[src/rtl/btn_pkg.sv]
// Shared channel indices, debounce FSM state type and counter sizing helper
// for the push-button front end.
package btn_pkg;

  localparam int BTN_SALUD     = 0;
  localparam int BTN_ENERGIA   = 1;
  localparam int BTN_HAMBRE    = 2;
  localparam int BTN_DIVERSION = 3;
  localparam int BTN_RESET     = 4;
  localparam int BTN_TEST      = 5;
  localparam int N_BTN         = 6;

  typedef enum logic [1:0] {
    IDLE       = 2'd0,
    PRESS_WAIT = 2'd1,
    HELD       = 2'd2,
    REL_WAIT   = 2'd3
  } btn_state_e;

  // Bits needed to hold every value 0..max_val without wrapping.
  function automatic int cnt_w(input int unsigned max_val);
    return (max_val < 2) ? 1 : $clog2(max_val + 1);
  endfunction

endpackage

[src/rtl/btn_debounce.sv]
// One button channel: synchroniser, debounce FSM, optional long-press timer
// and the output pulse stretcher.
//
// state      | meaning
// IDLE       | released and stable, waiting for a press level
// PRESS_WAIT | press level seen, checking it stays stable
// HELD       | debounced press, level output high
// REL_WAIT   | release level seen, checking it stays stable
module btn_debounce
  import btn_pkg::*;
#(
  parameter int unsigned DEBOUNCE_CYC = 1_000_000,
  parameter int unsigned LONG_CYC     = 250_000_000,
  parameter int unsigned STRETCH_CYC  = 5_000_000,
  parameter bit          ACTIVE_LOW   = 1'b1,
  parameter bit          LONG_EN      = 1'b0
) (
  input  logic clk,
  input  logic rst,
  input  logic raw_i,
  output logic level_o,
  output logic pulse_o
);

  localparam int DW = cnt_w(DEBOUNCE_CYC);
  localparam int SW = cnt_w(STRETCH_CYC);

  logic          sync1_q, sync2_q;
  btn_state_e    state_q;
  logic [DW-1:0] dbc_q;
  logic          level_q;
  logic [SW-1:0] stretch_q, stretch_d;
  logic          pulse_q;

  logic dbc_done, press_evt, long_evt, trig;

  // Polarity is folded in ahead of the flops so their reset value reads as
  // "released"; a pin held through reset then sees the full sync latency.
  always_ff @(posedge clk or posedge rst) begin
    if (rst) begin
      sync1_q <= 1'b0;
      sync2_q <= 1'b0;
    end else begin
      sync1_q <= raw_i ^ ACTIVE_LOW;
      sync2_q <= sync1_q;
    end
  end

  assign dbc_done  = (dbc_q == DW'(DEBOUNCE_CYC - 1));
  assign press_evt = (state_q == PRESS_WAIT) && sync2_q && dbc_done;

  always_ff @(posedge clk or posedge rst) begin
    if (rst) begin
      state_q <= IDLE;
      dbc_q   <= '0;
      level_q <= 1'b0;
    end else begin
      case (state_q)
        IDLE: begin
          if (sync2_q) begin
            state_q <= PRESS_WAIT;
            dbc_q   <= '0;
          end
        end
        PRESS_WAIT: begin
          if (!sync2_q) begin
            state_q <= IDLE;
          end else if (dbc_done) begin
            state_q <= HELD;
            level_q <= 1'b1;
          end else begin
            dbc_q <= dbc_q + 1'b1;
          end
        end
        HELD: begin
          if (!sync2_q) begin
            state_q <= REL_WAIT;
            dbc_q   <= '0;
          end
        end
        REL_WAIT: begin
          if (sync2_q) begin
            state_q <= HELD;
          end else if (dbc_done) begin
            state_q <= IDLE;
            level_q <= 1'b0;
          end else begin
            dbc_q <= dbc_q + 1'b1;
          end
        end
        default: state_q <= IDLE;
      endcase
    end
  end

  generate
    if (LONG_EN) begin : g_long
      localparam int LW = cnt_w(LONG_CYC);
      logic [LW-1:0] hold_q;

      // Saturates one past the firing value so the long event is single-shot.
      always_ff @(posedge clk or posedge rst) begin
        if (rst) begin
          hold_q <= '0;
        end else if (!level_q) begin
          hold_q <= '0;
        end else if (hold_q != LW'(LONG_CYC)) begin
          hold_q <= hold_q + 1'b1;
        end
      end

      assign long_evt = level_q && (hold_q == LW'(LONG_CYC - 1));
    end else begin : g_no_long
      assign long_evt = 1'b0;
    end
  endgenerate

  assign trig = LONG_EN ? long_evt : press_evt;

  always_comb begin
    stretch_d = stretch_q;
    if (trig) begin
      stretch_d = SW'(STRETCH_CYC);
    end else if (stretch_q != '0) begin
      stretch_d = stretch_q - 1'b1;
    end
  end

  always_ff @(posedge clk or posedge rst) begin
    if (rst) begin
      stretch_q <= '0;
      pulse_q   <= 1'b0;
    end else begin
      stretch_q <= stretch_d;
      pulse_q   <= (stretch_d != '0);
    end
  end

  assign level_o = level_q;
  assign pulse_o = pulse_q;

endmodule

[src/rtl/button_conditioner.sv]
// Six-channel push-button front end: debounced levels plus stretched press
// pulses (care buttons) and stretched long-press pulses (reset, test).
module button_conditioner
  import btn_pkg::*;
#(
  parameter int unsigned DEBOUNCE_CYC = 1_000_000,
  parameter int unsigned LONG_CYC     = 250_000_000,
  parameter int unsigned STRETCH_CYC  = 5_000_000,
  parameter bit          ACTIVE_LOW   = 1'b1
) (
  input  logic             clk,
  input  logic             rst,
  input  logic [N_BTN-1:0] btn_raw,
  output logic [N_BTN-1:0] btn_level,
  output logic             btn_salud,
  output logic             btn_energia,
  output logic             btn_hambre,
  output logic             btn_diversion,
  output logic             btn_reset,
  output logic             btn_test
);

  logic [N_BTN-1:0] level_w;
  logic [N_BTN-1:0] pulse_w;

  for (genvar g = 0; g < N_BTN; g++) begin : g_ch
    btn_debounce #(
      .DEBOUNCE_CYC (DEBOUNCE_CYC),
      .LONG_CYC     (LONG_CYC),
      .STRETCH_CYC  (STRETCH_CYC),
      .ACTIVE_LOW   (ACTIVE_LOW),
      .LONG_EN      (g >= BTN_RESET)
    ) u_ch (
      .clk     (clk),
      .rst     (rst),
      .raw_i   (btn_raw[g]),
      .level_o (level_w[g]),
      .pulse_o (pulse_w[g])
    );
  end

  assign btn_level     = level_w;
  assign btn_salud     = pulse_w[BTN_SALUD];
  assign btn_energia   = pulse_w[BTN_ENERGIA];
  assign btn_hambre    = pulse_w[BTN_HAMBRE];
  assign btn_diversion = pulse_w[BTN_DIVERSION];
  assign btn_reset     = pulse_w[BTN_RESET];
  assign btn_test      = pulse_w[BTN_TEST];

endmodule

[config.mk]
export PLATFORM = ihp-sg13g2
export DESIGN_NAME = button_conditioner
export DESIGN_NICKNAME = d
export VERILOG_FILES = /design/src/rtl/btn_pkg.sv /design/src/rtl/btn_debounce.sv /design/src/rtl/button_conditioner.sv
export SDC_FILE = /design/constraint.sdc
export NUM_CORES = 1
export LEC_CHECK = 0
export BUFFER_PORTS_ARGS = -buffer_cell sg13g2_buf_4
export CORE_MARGIN = 25
export CORE_UTILIZATION = 45
export DETAILED_ROUTE_END_ITERATION = 8
export REMOVE_ABC_BUFFERS = 1
export SLEW_MARGIN = 15
export SYNTH_ARGS = -nofsm -noshare
export SYNTH_HDL_FRONTEND = slang
export SYNTH_SLANG_ARGS = --single-unit
[constraint.sdc]
create_clock -name clk -period 7.55 [get_ports clk]
set_input_delay 0.3775 -clock clk [delete_from_list [all_inputs] [get_ports clk]]
set_output_delay 0.3775 -clock clk [all_outputs]
set_load 0.02 [all_outputs]
[ihp-sg13g2_excerpts/config.mk]
# Some lines of ihp-sg13g2/config.mk
# The design's config.mk overrides what is set with ?=.
export DONT_USE_CELLS += \
sg13g2_lgcp_1 \
sg13g2_sighold \
sg13g2_slgcp_1 \
sg13g2_dfrbp_2
export CORE_MARGIN ?= 17.5
export PLACE_DENSITY ?= 0.65
export MIN_ROUTING_LAYER    ?= Metal2
export MAX_ROUTING_LAYER    ?= Metal5
[ihp-sg13g2_excerpts/tech.lef]
# Some lines of ihp-sg13g2/lef/sg13g2_tech.lef
LAYER Metal1
  TYPE ROUTING ;
  DIRECTION HORIZONTAL ;
  PITCH 0.42 ;
  WIDTH 0.16 ;
END Metal1
LAYER Metal2
  TYPE ROUTING ;
  DIRECTION VERTICAL ;
  PITCH 0.48 ;
  WIDTH 0.20 ;
END Metal2
LAYER Metal3
  TYPE ROUTING ;
  DIRECTION HORIZONTAL ;
  PITCH 0.42 ;
  WIDTH 0.20 ;
END Metal3
LAYER Metal4
  TYPE ROUTING ;
  DIRECTION VERTICAL ;
  PITCH 0.48 ;
  WIDTH 0.20 ;
END Metal4
LAYER Metal5
  TYPE ROUTING ;
  DIRECTION HORIZONTAL ;
  PITCH 0.42 ;
  WIDTH 0.20 ;
END Metal5
# Some lines of ihp-sg13g2/lef/sg13g2_stdcell.lef
SITE CoreSite
  CLASS CORE ;
  SIZE 0.48 BY 3.78 ;
END CoreSite
[ihp-sg13g2_excerpts/setRC.tcl]
# Some lines of ihp-sg13g2/setRC.tcl
# kohm/um and pF/um, for estimates until the routed wires are extracted.
set_layer_rc -layer Metal2 -resistance 2.53519E-03 -capacitance 1.69121E-04
set_layer_rc -layer Metal3 -resistance 1.54329E-03 -capacitance 1.82832E-04
set_layer_rc -layer Metal4 -resistance 6.31424E-04 -capacitance 1.66454E-04
set_layer_rc -layer Metal5 -resistance 6.84051E-04 -capacitance 8.57431E-05
set_wire_rc -signal -resistance 2.07259E-03 -capacitance 1.73072E-04
set_wire_rc -clock -resistance 2.48603E-03 -capacitance 1.44812E-04
[ihp-sg13g2_excerpts/cells.lib]
/* An excerpt, not the whole library; the values are those that the flow read. Cells: for some kinds
   of gate, the type with the most instances after synthesis (run 1). It also covers part of the
   worst setup path after synthesis (run 1). Some of that path's arcs have their delay table, in
   full. The other tables are samples, cut to their first index points. Other cells, attributes and
   tables are omitted. */
/* ihp-sg13g2/lib/sg13g2_stdcell_typ_1p20V_25C.lib */
library (sg13g2_stdcell_typ_1p20V_25C) {
  delay_model : table_lookup;
  capacitive_load_unit (1,pf);
  leakage_power_unit : "1pW";
  time_unit : "1ns";
  voltage_unit : "1V";
  nom_temperature : 25;
  nom_voltage : 1.2;
  operating_conditions (sg13g2_stdcell_typ_1p20V_25C) {
    process : 1;
    temperature : 25;
    voltage : 1.2;
  }
  lu_table_template (TIMING_DELAY_7x7ds1) {
    variable_1 : input_net_transition;
    variable_2 : total_output_net_capacitance;
  }
  power_lut_template (passive_POWER_7x1ds1) {
    variable_1 : input_transition_time;
  }
  cell (sg13g2_buf_1) {
    area : 7.2576;
    cell_leakage_power : 110.317;
    pin (X) {
      direction : "output";
      function : "A";
      max_capacitance : 0.3;
    }
    pin (A) {
      direction : "input";
      capacitance : 0.00226339;
    }
  }
  cell (sg13g2_buf_2) {
    area : 9.072;
    pin (X) {
      direction : "output";
      function : "A";
      max_capacitance : 0.6;
      timing () {
        related_pin : "A";
        timing_sense : positive_unate;
        timing_type : combinational;
        cell_rise (TIMING_DELAY_7x7ds1) {
          index_1 ("0.0186, 0.0966, 0.174, 0.3294, 0.6408, 1.263, 2.5074");
          index_2 ("0.001, 0.0468, 0.078, 0.1296, 0.216, 0.36, 0.6");
          values ( \
            "0.0560683, 0.126202, 0.169967, 0.241918, 0.362315, 0.562233, 0.895548", \
            "0.0935084, 0.164723, 0.20844, 0.280341, 0.400506, 0.601202, 0.934418", \
            "0.117733, 0.190429, 0.234213, 0.306203, 0.42641, 0.626761, 0.960431", \
            "0.152792, 0.229717, 0.272788, 0.344359, 0.46425, 0.664215, 0.997503", \
            "0.200937, 0.287749, 0.330368, 0.401223, 0.520785, 0.719891, 1.05289", \
            "0.26609, 0.368462, 0.411913, 0.48229, 0.601108, 0.800279, 1.13212", \
            "0.354724, 0.48041, 0.528316, 0.600564, 0.719995, 0.917843, 1.24889" \
          );
        }
      }
    }
    pin (A) {
      direction : "input";
      capacitance : 0.00261926;
    }
  }
  cell (sg13g2_dfrbpq_1) {
    area : 48.9888;
    cell_leakage_power : 510.516;
    pin (Q) {
      direction : "output";
      function : "IQ";
      max_capacitance : 0.3;
    }
    pin (CLK) {
      direction : "input";
      capacitance : 0.00276968;
      internal_power () {
        rise_power (passive_POWER_7x1ds1) {
          index_1 ("0.0186, 0.0966, 0.174");
          values ( \
            "0.0110468, 0.0106605, 0.0106869" \
          );
        }
      }
    }
    pin (D) {
      direction : "input";
      capacitance : 0.00141962;
    }
    pin (RESET_B) {
      direction : "input";
      capacitance : 0.00508666;
    }
    ff (IQ,IQN) {
      clear : "RESET_B'";
      clocked_on : "CLK";
      next_state : "D";
    }
  }
  cell (sg13g2_nand2_1) {
    area : 7.2576;
    cell_leakage_power : 81.2456;
    pin (Y) {
      direction : "output";
      function : "!(A*B)";
      max_capacitance : 0.3;
    }
    pin (A) {
      direction : "input";
      capacitance : 0.00288593;
    }
    pin (B) {
      direction : "input";
      capacitance : 0.00297812;
    }
  }
  cell (sg13g2_nand3_1) {
    area : 9.072;
    pin (Y) {
      direction : "output";
      function : "!(A*B*C)";
      max_capacitance : 0.3;
      timing () {
        related_pin : "B";
        timing_sense : negative_unate;
        timing_type : combinational;
        cell_fall (TIMING_DELAY_7x7ds1) {
          index_1 ("0.0186, 0.0966, 0.174, 0.3294, 0.6408, 1.263, 2.5074");
          index_2 ("0.001, 0.0234, 0.039, 0.0648, 0.108, 0.18, 0.3");
          values ( \
            "0.0533148, 0.188643, 0.281644, 0.435409, 0.692412, 1.12095, 1.83511", \
            "0.0793009, 0.223065, 0.316535, 0.470481, 0.727995, 1.15692, 1.87092", \
            "0.0964369, 0.254611, 0.349713, 0.504202, 0.761771, 1.19054, 1.9057", \
            "0.119542, 0.308527, 0.411013, 0.569884, 0.82877, 1.25777, 1.97299", \
            "0.151558, 0.395689, 0.514605, 0.689952, 0.960926, 1.39386, 2.10871", \
            "0.19783, 0.52577, 0.675432, 0.886294, 1.19177, 1.65365, 2.38264", \
            "0.268195, 0.709684, 0.911292, 1.18024, 1.55747, 2.09096, 2.88425" \
          );
        }
      }
    }
    pin (A) {
      direction : "input";
      capacitance : 0.00287977;
    }
    pin (B) {
      direction : "input";
      capacitance : 0.00300949;
    }
    pin (C) {
      direction : "input";
      capacitance : 0.00297917;
    }
  }
  cell (sg13g2_nor2_1) {
    area : 7.2576;
    cell_leakage_power : 82.9235;
    pin (Y) {
      direction : "output";
      function : "!(A+B)";
      max_capacitance : 0.3;
    }
    pin (A) {
      direction : "input";
      capacitance : 0.00304068;
    }
    pin (B) {
      direction : "input";
      capacitance : 0.00291906;
    }
  }
}
---- The excerpt's cells in the synthesized netlist (run 1) ----
cells by type
  cell type         number  total area (um^2)
  dfrbpq_1          350     17146.1
  nor2_1            219     1589.4
  buf_1             178     1291.9
  nand2_1           135     979.8
  nand3_1           83      753.0
  buf_2             70      635.0
  other types (28)  1020    11477.7
  all cells         2055    33872.8

---- Worst setup path after synthesis (run 1), arc by arc ----
No wires, ideal clock.
launch
  path kind ............................... register to register
  clock arrival at the launching flip-flop .. 0.0000 ns
arc by arc
  cell type  pins      edges         input transition (ns)  fanout  output load (pF)  arc delay (ns)  output arrival (ns)
  dfrbpq_1   CLK to Q  rise to rise  0.0000                 1       0.0027            0.1522          0.1522
  buf_2      A to X    rise to rise  0.0235                 5       0.0168            0.0827          0.2348
  and4_1     B to X    rise to rise  0.0458                 1       0.0027            0.1440          0.3789
  buf_2      A to X    rise to rise  0.0378                 4       0.0140            0.0852          0.4641
  and4_1     D to X    rise to rise  0.0408                 1       0.0039            0.1582          0.6224
  buf_4      A to X    rise to rise  0.0427                 9       0.0285            0.1063          0.7286
  nand3_1    B to Y    rise to fall  0.0460                 1       0.0026            0.0722          0.8008
  buf_2      A to X    fall to fall  0.0590                 6       0.0174            0.1021          0.9029
  nor4_1     C to Y    fall to rise  0.0406                 1       0.0052            0.1547          1.0576
  xor2_1     B to X    rise to rise  0.1518                 1       0.0026            0.1306          1.1883
  and2_1     B to X    rise to rise  0.0544                 1       0.0014            0.0863          1.2746
end of the path
  arrival ................................. 1.2746 ns
  data required time ...................... 7.4332 ns
  path slack .............................. 6.1586 ns

==> metrics, run 1 <==
worst path required time 7.75 ns; CTS Root Cell buf_8; Max-Cap Viols 0; vias in the first global route 13,474; PwrDens 119.9 nW/µm²; Mapped Cells 2,055; Seq cells post-synth 350; synthesized cell area 33,870 µm²; Unique masters post-synth 34; routability congestion estimate from global placement 0.4446; Max Slew Vio Count 0; FMAX 429.3 MHz; Slew headroom 0.7676; Final ANT Viol Nets 0; clk slew on worst S/H paths 0.03 ns; WL Metal2 24.90 mm; Synth Flop Type dfrbpq_1; Initial Utilization 0.4549; initial antenna violation count 0; wire length on Metal3 20.16 mm; P_leak 2689 nW; Peak VDD IR 6282 µV; register area share after synthesis 0.5062; CTS tree done; Crit Path Class reg -> reg; max-fanout violation count 0; CP arrival 2.53 ns; core area 74,460 µm²; RSZ-0062 raised after global routing false; chip height 324.4 µm; H-tree depth 3; status finished clean; Design Area, Final 34,720 µm²; largest net degree at the start of global routing 9; worst min path class in -> reg; number of nets in the layout 1,952; Num CTS Buffers 53; die area 105,200 µm²; io pins 20; element type at the critical path end flip-flop; Tightest Pin Transition 0.5828 ns; Clk Latency, worst-skew pair 0.33 ns; Final setup viols 0; DRC 0; Yosys warning total 1; IO Port Bufs 19; Tot GR Track Use 0.05666; DRT iter0 DRCs 627; Total Power 4.162 mW; Final period util 0.3085; Final WS setup 5.220 ns; # Post-CTS Setup Buffers 0; final WL 45.81 mm; routed vias/inst 6.638; Vias 12,925; startpoint types flip-flop; HPWL Detailed 33.01 mm; setup TNS 0 ns; Well Taps 0; Area Growth Syn to Fin 2.496%; fin crit period 2.330 ns; WL/cell 23.53 µm; worst clock skew 0.007271 ns; Max clock buf depth 3; Placed Area 32,320 µm²; share of cells above drive strength 1 0.05547; Die W 324.4 µm; drt first pass iters 5; hold_buf cts 0; global-route wire length before repair 78.46 mm; # rows 72; CTS Sinks 350; Place WS 5.249 ns; Final Hold Fails 0; remaining global-route overflow 0; # diodes 0; highest net fanout along the worst path 8; Metal4 wire length 719 µm; Resized Gates After CTS 0; Syn Area/Cell 16.48 µm²
[final cells by class]
cell class / instances / area [µm²]
clock inverters: 1 / 7.258
multi-input cells: 1355 / 13830
repair buffers: 115 / 972.5
flip-flops and latches: 350 / 17150
inverters: 69 / 375.6
clock buffers: 57 / 2390
fillers: 4222 / 39740
[synthesized netlist by cell type, drive strengths merged (23+ instances only)]
cell type	instances	area, µm²
nand2b	52	471.7
inv	69	375.6
o21ai	130	1179
nor2b	32	290.3
nand3	83	753.0
or2	29	263.1
nand4	75	816.5
xor2	106	1539
dfrbpq	350	17150
nor2	220	1600
and4	23	333.8
buf	281	2524
xnor2	92	1335
nor4	67	892.7
a21oi	57	517.1
a21o	29	370.1
and2	73	662.3
nand2	137	1002
nor3	73	749.3
[metal layers]
layer / up-vias / share of wire / global-route usage
Metal1: 6819 / - / -
Metal2: 5932 / 0.54 / 0.1402
Metal3: 172 / 0.44 / 0.09097
Metal4: 2 / 0.016 / 0.0002782
Metal5: - / 0.00048 / 0
[where the power goes]
part / switching (mW) / internal (mW) / total (mW)
logic: 0.0471 / 0.0216 / 0.0689
registers: 0.0141 / 2.53 / 2.55
clock network: 0.536 / 1.01 / 1.54
[kinds of logic after synthesis]
kind of cell | count (synthesis) | share of synthesized area
compound gates | 223 | 0.06336
xor+xnor | 198 | 0.08485
buf+inv | 350 | 0.08560
flops | 350 | 0.5062
mux | 10 | 0.005357
simple gates | 924 | 0.2546
[worst max-delay path: stages (launching register included)]
cell and delay, ns:
dfrbpq_1 0.24, nand4_1 0.37, nor3_1 0.43, and4_1 0.32, or2_1 0.21, buf_1 0.21, buf_1 0.19, nor2_1 0.13
a21oi_1 0.09
[metrics by stage]
step | util | hold slack, ns | std cells
2_1_floorplan | - | 0.1836 | 1774
3_3_place_gp | 0.4341 | 0.1859 | 1889
3_5_place_dp | 0.4341 | 0.1842 | 1889
4_1_cts | 0.4663 | 0.1214 | 1947
5_1_grt | 0.4663 | 0.1095 | 1947
6_report | 0.4663 | 0.1601 | 1947
[final timing paths]
kind                                             from                endpoint  slack [ns]  depth (start not counted)
worst max-delay path            g_ch[0].u_ch.dbc_q[0]  g_ch[0].u_ch.dbc_q[11]        5.22                          8
worst min-delay path                       btn_raw[1]    g_ch[1].u_ch.sync1_q        0.16                          2
worst max register to register  g_ch[0].u_ch.dbc_q[0]  g_ch[0].u_ch.dbc_q[11]        5.22                          8
worst min register to register   g_ch[1].u_ch.sync1_q    g_ch[1].u_ch.sync2_q        0.19                          0
max in group asynchronous                         rst  g_ch[3].u_ch.dbc_q[17]        5.91                          8
min in group asynchronous                         rst    g_ch[0].u_ch.level_o        0.48                          3
[cell usage in the layout (no fill, tap or decap), types with 73 or more instances in the layout]
cell type	count
nor2_1	219
o21ai_1	130
nand3_1	83
xor2_1	106
nand4_1	75
buf_1	96
and2_1	73
nand2_1	135
xnor2_1	92
dfrbpq_1	350
[flip-flops by register name, summed over array words and instances, names as in the netlist]
signal                   cells
g_ch.u_ch.dbc_q            120
g_ch.u_ch.pulse_o            6
g_ch.u_ch.state_q           12
g_ch.u_ch.g_long.hold_q     56
g_ch.u_ch.stretch_q        138
g_ch.u_ch.sync2_q            6
g_ch.u_ch.sync1_q            6
g_ch.u_ch.level_o            6
Power figures use the tool's default switching activity.
==> run 2, diff against run 1 <==
clock period = 2.2 ns   (was 7.55 ns; I/O delays follow)
==> run 2 against run 1 <==
Compared with the run above:
- largest power group unchanged
- cell count rose by 1.4%
- die area did not move
- power rose to 3.4 times the previous value
- utilization rose by 0.48 points
- via count fell by 1.5%
- critical path type unchanged
- critical path depth fell by 1
- highest routed layer is now Metal4
- design area rose by 1.0%
==> metrics, run 2 (synthesis gave the netlist of run 1 again) <==
status finished clean; drt first pass iters 5 (unchanged); Vias 12,725 (-1.5%); max-fanout violation count 0 (unchanged); most frequent cells in the layout dfrbpq_1, nor2_1, nand2_1; Area Growth Syn to Fin 3.551%; worst clock skew 0.008629 ns (+0.001359 ns); P_int 12.24 mW (+240%); Resized Gates After CTS 0 (unchanged); # Post-CTS Setup Buffers 0 (unchanged); commonest non-fill, non-tap cell in the layout dfrbpq_1; vias in the first global route 13,292 (-1.4%); Initial Utilization 0.4549 (unchanged); Crit path top cell by count nand4_1; Final period util 0.7862 (+0.4777); Max clock buf depth 3 (unchanged); Max-Cap Viols 0 (unchanged); Metal3 Resource Use GR 0.09107 (+0.00009499); Design Area, Final 35,080 µm² (+1.0%); Logic pwr share 0.018 (about the same); routing usage on Metal4 0.0001590 (-0.0001192); fin crit period 1.730 ns (-0.5999 ns); Final Hold Fails 0 (unchanged); Tot GR Track Use 0.05667 (about the same); Clk Latency, worst-skew pair 0.33 ns (about the same); routed vias/inst 6.446 (-2.9%); biggest regs g_ch.u_ch.stretch_q (138), g_ch.u_ch.dbc_q (120), g_ch.u_ch.g_long.hold_q (56); core area 74,460 µm² (unchanged); remaining global-route overflow 0 (unchanged); Max Slew Vio Count 0 (unchanged); Crit Path Class reg -> reg; chip height 324.4 µm (unchanged); die area 105,200 µm² (unchanged); Final ANT Viol Nets 0 (unchanged); Psw 2.030 mW (+240%); CTS tree done; setup TNS 0 ns (unchanged); # diodes 0 (unchanged); # rows 72 (unchanged); PwrDens 407.0 nW/µm² (+240%); Worst Hold Depth 0 (-2); Crit path largest cell delay 0.38 ns (-0.05 ns); Placed Area 32,580 µm² (+0.80%); clk slew on worst S/H paths 0.03 ns (about the same); number of nets in the layout 1,979 (+1.4%); Die W 324.4 µm (unchanged); FMAX 578.1 MHz (+35%); Well Taps 0 (unchanged); hold_buf cts 6 (+6); worst hold slack 0.1902 ns (+0.03013 ns); Reg with most FFs g_ch.u_ch.stretch_q; Num CTS Buffers 53 (unchanged); largest net degree at the start of global routing 9 (unchanged); Tightest Pin Transition 0.4625 ns (-0.1204 ns); initial antenna violation count 0 (unchanged); P_leak 2671 nW (-0.68%); DRC 0 (unchanged); WL/cell 23.13 µm (-1.7%); fillers 4,218 (-0.095%); CP max stage cell nand4_1; Sequential Power Share 0.613 (about the same); CTS Sinks 350 (unchanged); highest net fanout along the worst path 8 (unchanged); Switching Fraction 0.1422 (-0.001232); worst path required time 2.39 ns (-5.36 ns); final WL 45.65 mm (-0.34%); FF-to-FF path depth 7 (-1); CTS Root Cell buf_8; global-route wire length before repair 78.12 mm (-0.43%); Final setup viols 0 (unchanged); Slew headroom 0.8156 (+0.04801); RSZ-0062 raised after global routing false; Peak VDD IR 7867 µV (+25%); CP arrival 1.92 ns (-0.61 ns); startpoint types flip-flop; clock share of power 0.369 (-0.002); routability congestion estimate from global placement 0.4446 (unchanged); layer with the highest usage Metal2; io pins 20 (unchanged); share of cells above drive strength 1 0.06130 (+0.005827); max FFs per register 138 (unchanged); HPWL Detailed 33.19 mm (+0.53%); H-tree depth 3 (unchanged); worst path cell trace nor4_2 > nand4_1 > buf_1 > o21ai_1 > nand3_1 > nor3_1 > nand4_1; worst min path class reg -> reg; DRT iter0 DRCs 557 (-11%); element type at the critical path end flip-flop; Metal2 Usage GRT 0.1402 (about the same); IO Port Bufs 19 (unchanged)
[run 2: cell types whose count changed in the layout (fill, tap and decap cells not counted)]
cell and delta:
dlygate4sd3_1 +6, buf_2 +6, buf_1 +8, buf_8 +5
buf_4 +2
[run 2: power by group through the flow]
stage,clock [mW],combinational (mW),sequential [mW]
finish,5.27,0.256,8.75
global route,5.58,0.291,8.75
CTS,5.37,0.262,8.74
detailed placement,0,0.254,8.82
global placement,0,0.248,8.81
floorplan,0,0.156,8.95
[run 2: critical path: cells and delay by family, from the launching register on]
kind / cells / cell delay, ns
buf+inv: 1 / 0.22
compound gates: 1 / 0.12
simple gates: 5 / 1.02
flops: 1 / 0.23
[run 2: cell type report]
| class | instances | area (µm²) | area share |
|---|---|---|---|
| sequential | 350 | 17150 | 0.4888 |
| inverter | 69 | 375.6 | 0.01071 |
| multi-input combinational | 1355 | 13830 | 0.3942 |
| clock inverter | 1 | 7.258 | 0.0002069 |
| timing repair buffer | 142 | 1330 | 0.03792 |
| clock buffer | 57 | 2390 | 0.06813 |
[run 2: per-layer routing]
layer / wire length (µm) / vias up
Metal1: - / 6879
Metal3: 19960 / 179
Metal4: 676 / 0
Metal2: 25020 / 5667
Metal5: 0 / -
[run 2: final timing paths]
check,end,slack (ns),from
max reg2reg,g_ch[2].u_ch.pulse_o,0.47,g_ch[2].u_ch.stretch_q[0]
min,g_ch[4].u_ch.sync2_q,0.19,g_ch[4].u_ch.sync1_q
max,g_ch[2].u_ch.pulse_o,0.47,g_ch[2].u_ch.stretch_q[0]
min reg2reg,g_ch[4].u_ch.sync2_q,0.19,g_ch[4].u_ch.sync1_q
min in group asynchronous,g_ch[0].u_ch.stretch_q[14],0.23,rst
max in group asynchronous,g_ch[0].u_ch.dbc_q[6],1.35,rst
[run 2: stage by stage]
| step | worst slack [ns] | util | instances | total power, mW |
|---|---|---|---|---|
| 3_3_place_gp | 0.5384 | 0.4375 | 1910 | 9.063 |
| 5_1_grt | 0.3064 | 0.4711 | 1974 | 14.63 |
| 2_1_floorplan | -4.012 | - | 1774 | 9.111 |
| 3_5_place_dp | 0.5186 | 0.4375 | 1910 | 9.071 |
| 6_report | 0.4703 | 0.4711 | 1974 | 14.28 |
| 4_1_cts | 0.5130 | 0.4711 | 1974 | 14.37 |
==> run 3, diff against run 2 <==
clock period = 1.4 ns   (was 2.2 ns; I/O delays follow)
==> run 3 against run 2 <==
Compared with the run above:
- design area is 4.5% higher
- sequential cell count is the same
- highest routed layer is now Metal5
- cell count up 7.9%
- critical path depth unchanged
- clock-buffer cell count unchanged
- sequential power rose by 57%
- global-route usage increased by 0.12 points
- critical endpoint is now g_ch[2].u_ch.dbc_q[18]
- register-to-register slack worse by 0.42 ns
- setup slack got worse by 0.42 ns
- power increased by 57%
- maximum frequency grew 28%
==> metrics, run 3 (synthesis gave the netlist of run 1 again) <==
Crit Path Class reg -> reg; H-tree depth 3 (unchanged); Well Taps 0 (unchanged); worst path required time 1.60 ns (-0.79 ns); Hold Crit Start g_ch[1].u_ch.sync1_q; worst min path class reg -> reg; commonest non-fill, non-tap cell in the layout dfrbpq_1; Num CTS Buffers 53 (unchanged); Vias 13,546 (+6.5%); chip height 324.4 µm (unchanged); Design Area, Final 36,660 µm² (+4.5%); Final ANT Viol Nets 0 (unchanged); flop2flop setup slack 0.05 ns (-0.42 ns); biggest regs g_ch.u_ch.stretch_q (138), g_ch.u_ch.dbc_q (120), g_ch.u_ch.g_long.hold_q (56); HPWL Detailed 34.58 mm (+4.2%); P_leak 2584 nW (-3.2%); Inst Count DP 2,031 (+6.3%); Final period util 0.9620 (+0.1758); WL Metal2 26.20 mm (+4.7%); Metal4 wire length 934 µm (+38%); CTS Root Cell buf_8; Max Slew Vio Count 0 (unchanged); initial antenna violation count 0 (unchanged); reg2reg end g_ch[2].u_ch.dbc_q[18]; Area Growth Syn to Fin 8.217%; routed vias/inst 6.360 (-1.3%); global-route wire length before repair 79.73 mm (+2.1%); remaining global-route overflow 0 (unchanged); worst path cell trace nand4_1 > buf_2 > or4_1 > nor2_1 > nand4_1 > xor2_1 > nor2_1; Worst Hold Depth 0 (unchanged); clk slew on worst S/H paths 0.03 ns (about the same); CP max stage cell dfrbpq_1; status finished clean; FMAX 742.5 MHz (+28%); Placed Area 33,570 µm² (+3.0%); fin crit period 1.347 ns (-0.3828 ns); Crit path largest cell delay 0.23 ns (-0.15 ns); # diodes 0 (unchanged); startpoint types flip-flop; most frequent cells in the layout dfrbpq_1, nor2_1, buf_1; highest net fanout along the worst path 7 (-1); Max-Cap Viols 0 (unchanged); Clk Latency, worst-skew pair 0.33 ns (about the same); fillers 4,168 (-1.2%); Die W 324.4 µm (unchanged); area of the multi-input gates 14,030 µm² (+1.5%); routability congestion estimate from global placement 0.4467 (+0.47%); Worst Hold Path EP g_ch[1].u_ch.sync2_q; Max clock buf depth 3 (unchanged); # rows 72 (unchanged); CTS Sinks 350 (unchanged); final WL 47.76 mm (+4.6%); drt first pass iters 4 (-1); share of cells above drive strength 1 0.1033 (+0.04199); Slew headroom 0.8662 (+0.05061); Tightest Pin Transition 0.3356 ns (-0.1269 ns); DRT iter0 DRCs 669 (+20%); max FFs per register 138 (unchanged); core area 74,460 µm² (unchanged); largest net degree at the start of global routing 9 (unchanged); RSZ-0062 raised after global routing true; vias in the first global route 13,713 (+3.2%); Final Hold Fails 0 (unchanged); r2r startpoint g_ch[2].u_ch.dbc_q[0]; Reg with most FFs g_ch.u_ch.stretch_q; WL/cell 22.42 µm (-3.0%); die area 105,200 µm² (unchanged); DRC 0 (unchanged); Final Util 0.4923 (+0.02122); Peak VDD IR 27,440 µV (+250%); CP arrival 1.54 ns (-0.38 ns); IO Port Bufs 19 (unchanged); Initial Utilization 0.4549 (unchanged); max-fanout violation count 0 (unchanged); wire length on Metal3 20.62 mm (+3.3%); element type at the critical path end flip-flop; number of nets in the layout 2,135 (+7.9%); Tot GR Track Use 0.05785 (+0.001185); io pins 20 (unchanged); CTS tree done; Seq. cell area 17,160 µm² (about the same); Final setup viols 0 (unchanged); Layout Cells excl Fill 2,130 (+7.9%); PwrDens 612.1 nW/µm² (+50%); worst clock skew 0.01157 ns (+0.002941 ns); FF-to-FF path depth 7 (unchanged)
run 3: cell count changes in the layout (fill, tap and decap cells not counted), moves of 3 or more:
cell / previous run / this run
buf_1: 104 / 198
buf_2: 6 / 52
buf_4: 21 / 33
nor4_1: 52 / 41
nor4_2: 15 / 26
nand2_1: 135 / 128
nand2_2: 2 / 9
dfrbpq_1: 350 / 344
dfrbpq_2: 0 / 6
nor3_1: 61 / 56
nor3_2: 12 / 17
buf_8: 14 / 18
and4_1: 23 / 20
and4_2: 0 / 3
run 3: cell type report:
class | count | share of cell area
Sequential cell | 350 | 0.4681
Multi-Input combinational cell | 1355 | 0.3827
Timing Repair Buffer | 298 | 0.07360
Clock buffer | 57 | 0.06519
Inverter | 69 | 0.01025
Clock inverter | 1 | 0.0001980
run 3: how the worst max path moves through the flow:
| stage | startpoint | end | slack [ns] |
|---|---|---|---|
| 6_report | g_ch[2].u_ch.dbc_q[0] | g_ch[2].u_ch.dbc_q[18] | 0.05 |
| 4_1_cts | g_ch[2].u_ch.stretch_q[0] | g_ch[2].u_ch.stretch_q[1] | 0.01 |
| 5_1_grt | g_ch[2].u_ch.stretch_q[1] | g_ch[2].u_ch.pulse_o | -0.07 |
| 3_5_place_dp | g_ch[5].u_ch.g_long.hold_q[2] | g_ch[5].u_ch.g_long.hold_q[13] | -0.01 |
| 3_3_place_gp | g_ch[4].u_ch.g_long.hold_q[3] | g_ch[4].u_ch.stretch_q[2] | 0.04 |
| 2_1_floorplan | rst | g_ch[0].u_ch.dbc_q[0] | -4.77 |
run 3: repair_timing:
item                       4_1_cts  5_1_grt
setup buffers                    2       33
cloned                           0        0
hold endpoints to repair         6        0
setup endpoints to repair       15      199
pin swaps                        1       34
gates resized for setup          3       62
hold buffers                     6        0
run 3: stage by stage:
step	power, mW	hold slack [ns]	TNS (ns)	setup slack, ns
finish	22.44	0.1883	0	0.05317
global route	23.01	0.1874	-0.4232	-0.07039
CTS	22.58	0.1834	0	0.01178
detailed placement	14.28	0.1842	-0.02733	-0.01106
global placement	14.27	0.1842	0	0.03700
floorplan	14.32	0.1208	-1690.07	-4.772
run 3: report_power, final:
part	total [mW]	switching (mW)	internal [mW]
clock network	8.25	2.83	5.43
registers	13.7	0.0646	13.7
logic	0.447	0.277	0.169
total	22.4	3.17	19.3
run 3: layer usage:
| layer | share of wire | global-route usage | up-vias |
|---|---|---|---|
| Metal5 | 0.00017 | 0 | - |
| Metal4 | 0.020 | 0 | 4 |
| Metal3 | 0.43 | 0.09205 | 211 |
| Metal2 | 0.55 | 0.1445 | 6127 |
| Metal1 | - | - | 7204 |
run 3: worst max-delay path, delay by kind of cell (launching register included):
kind,cells,cell delay [ns]
flops,1,0.23
simple gates,5,0.73
buf+inv,1,0.13
xor+xnor,1,0.12
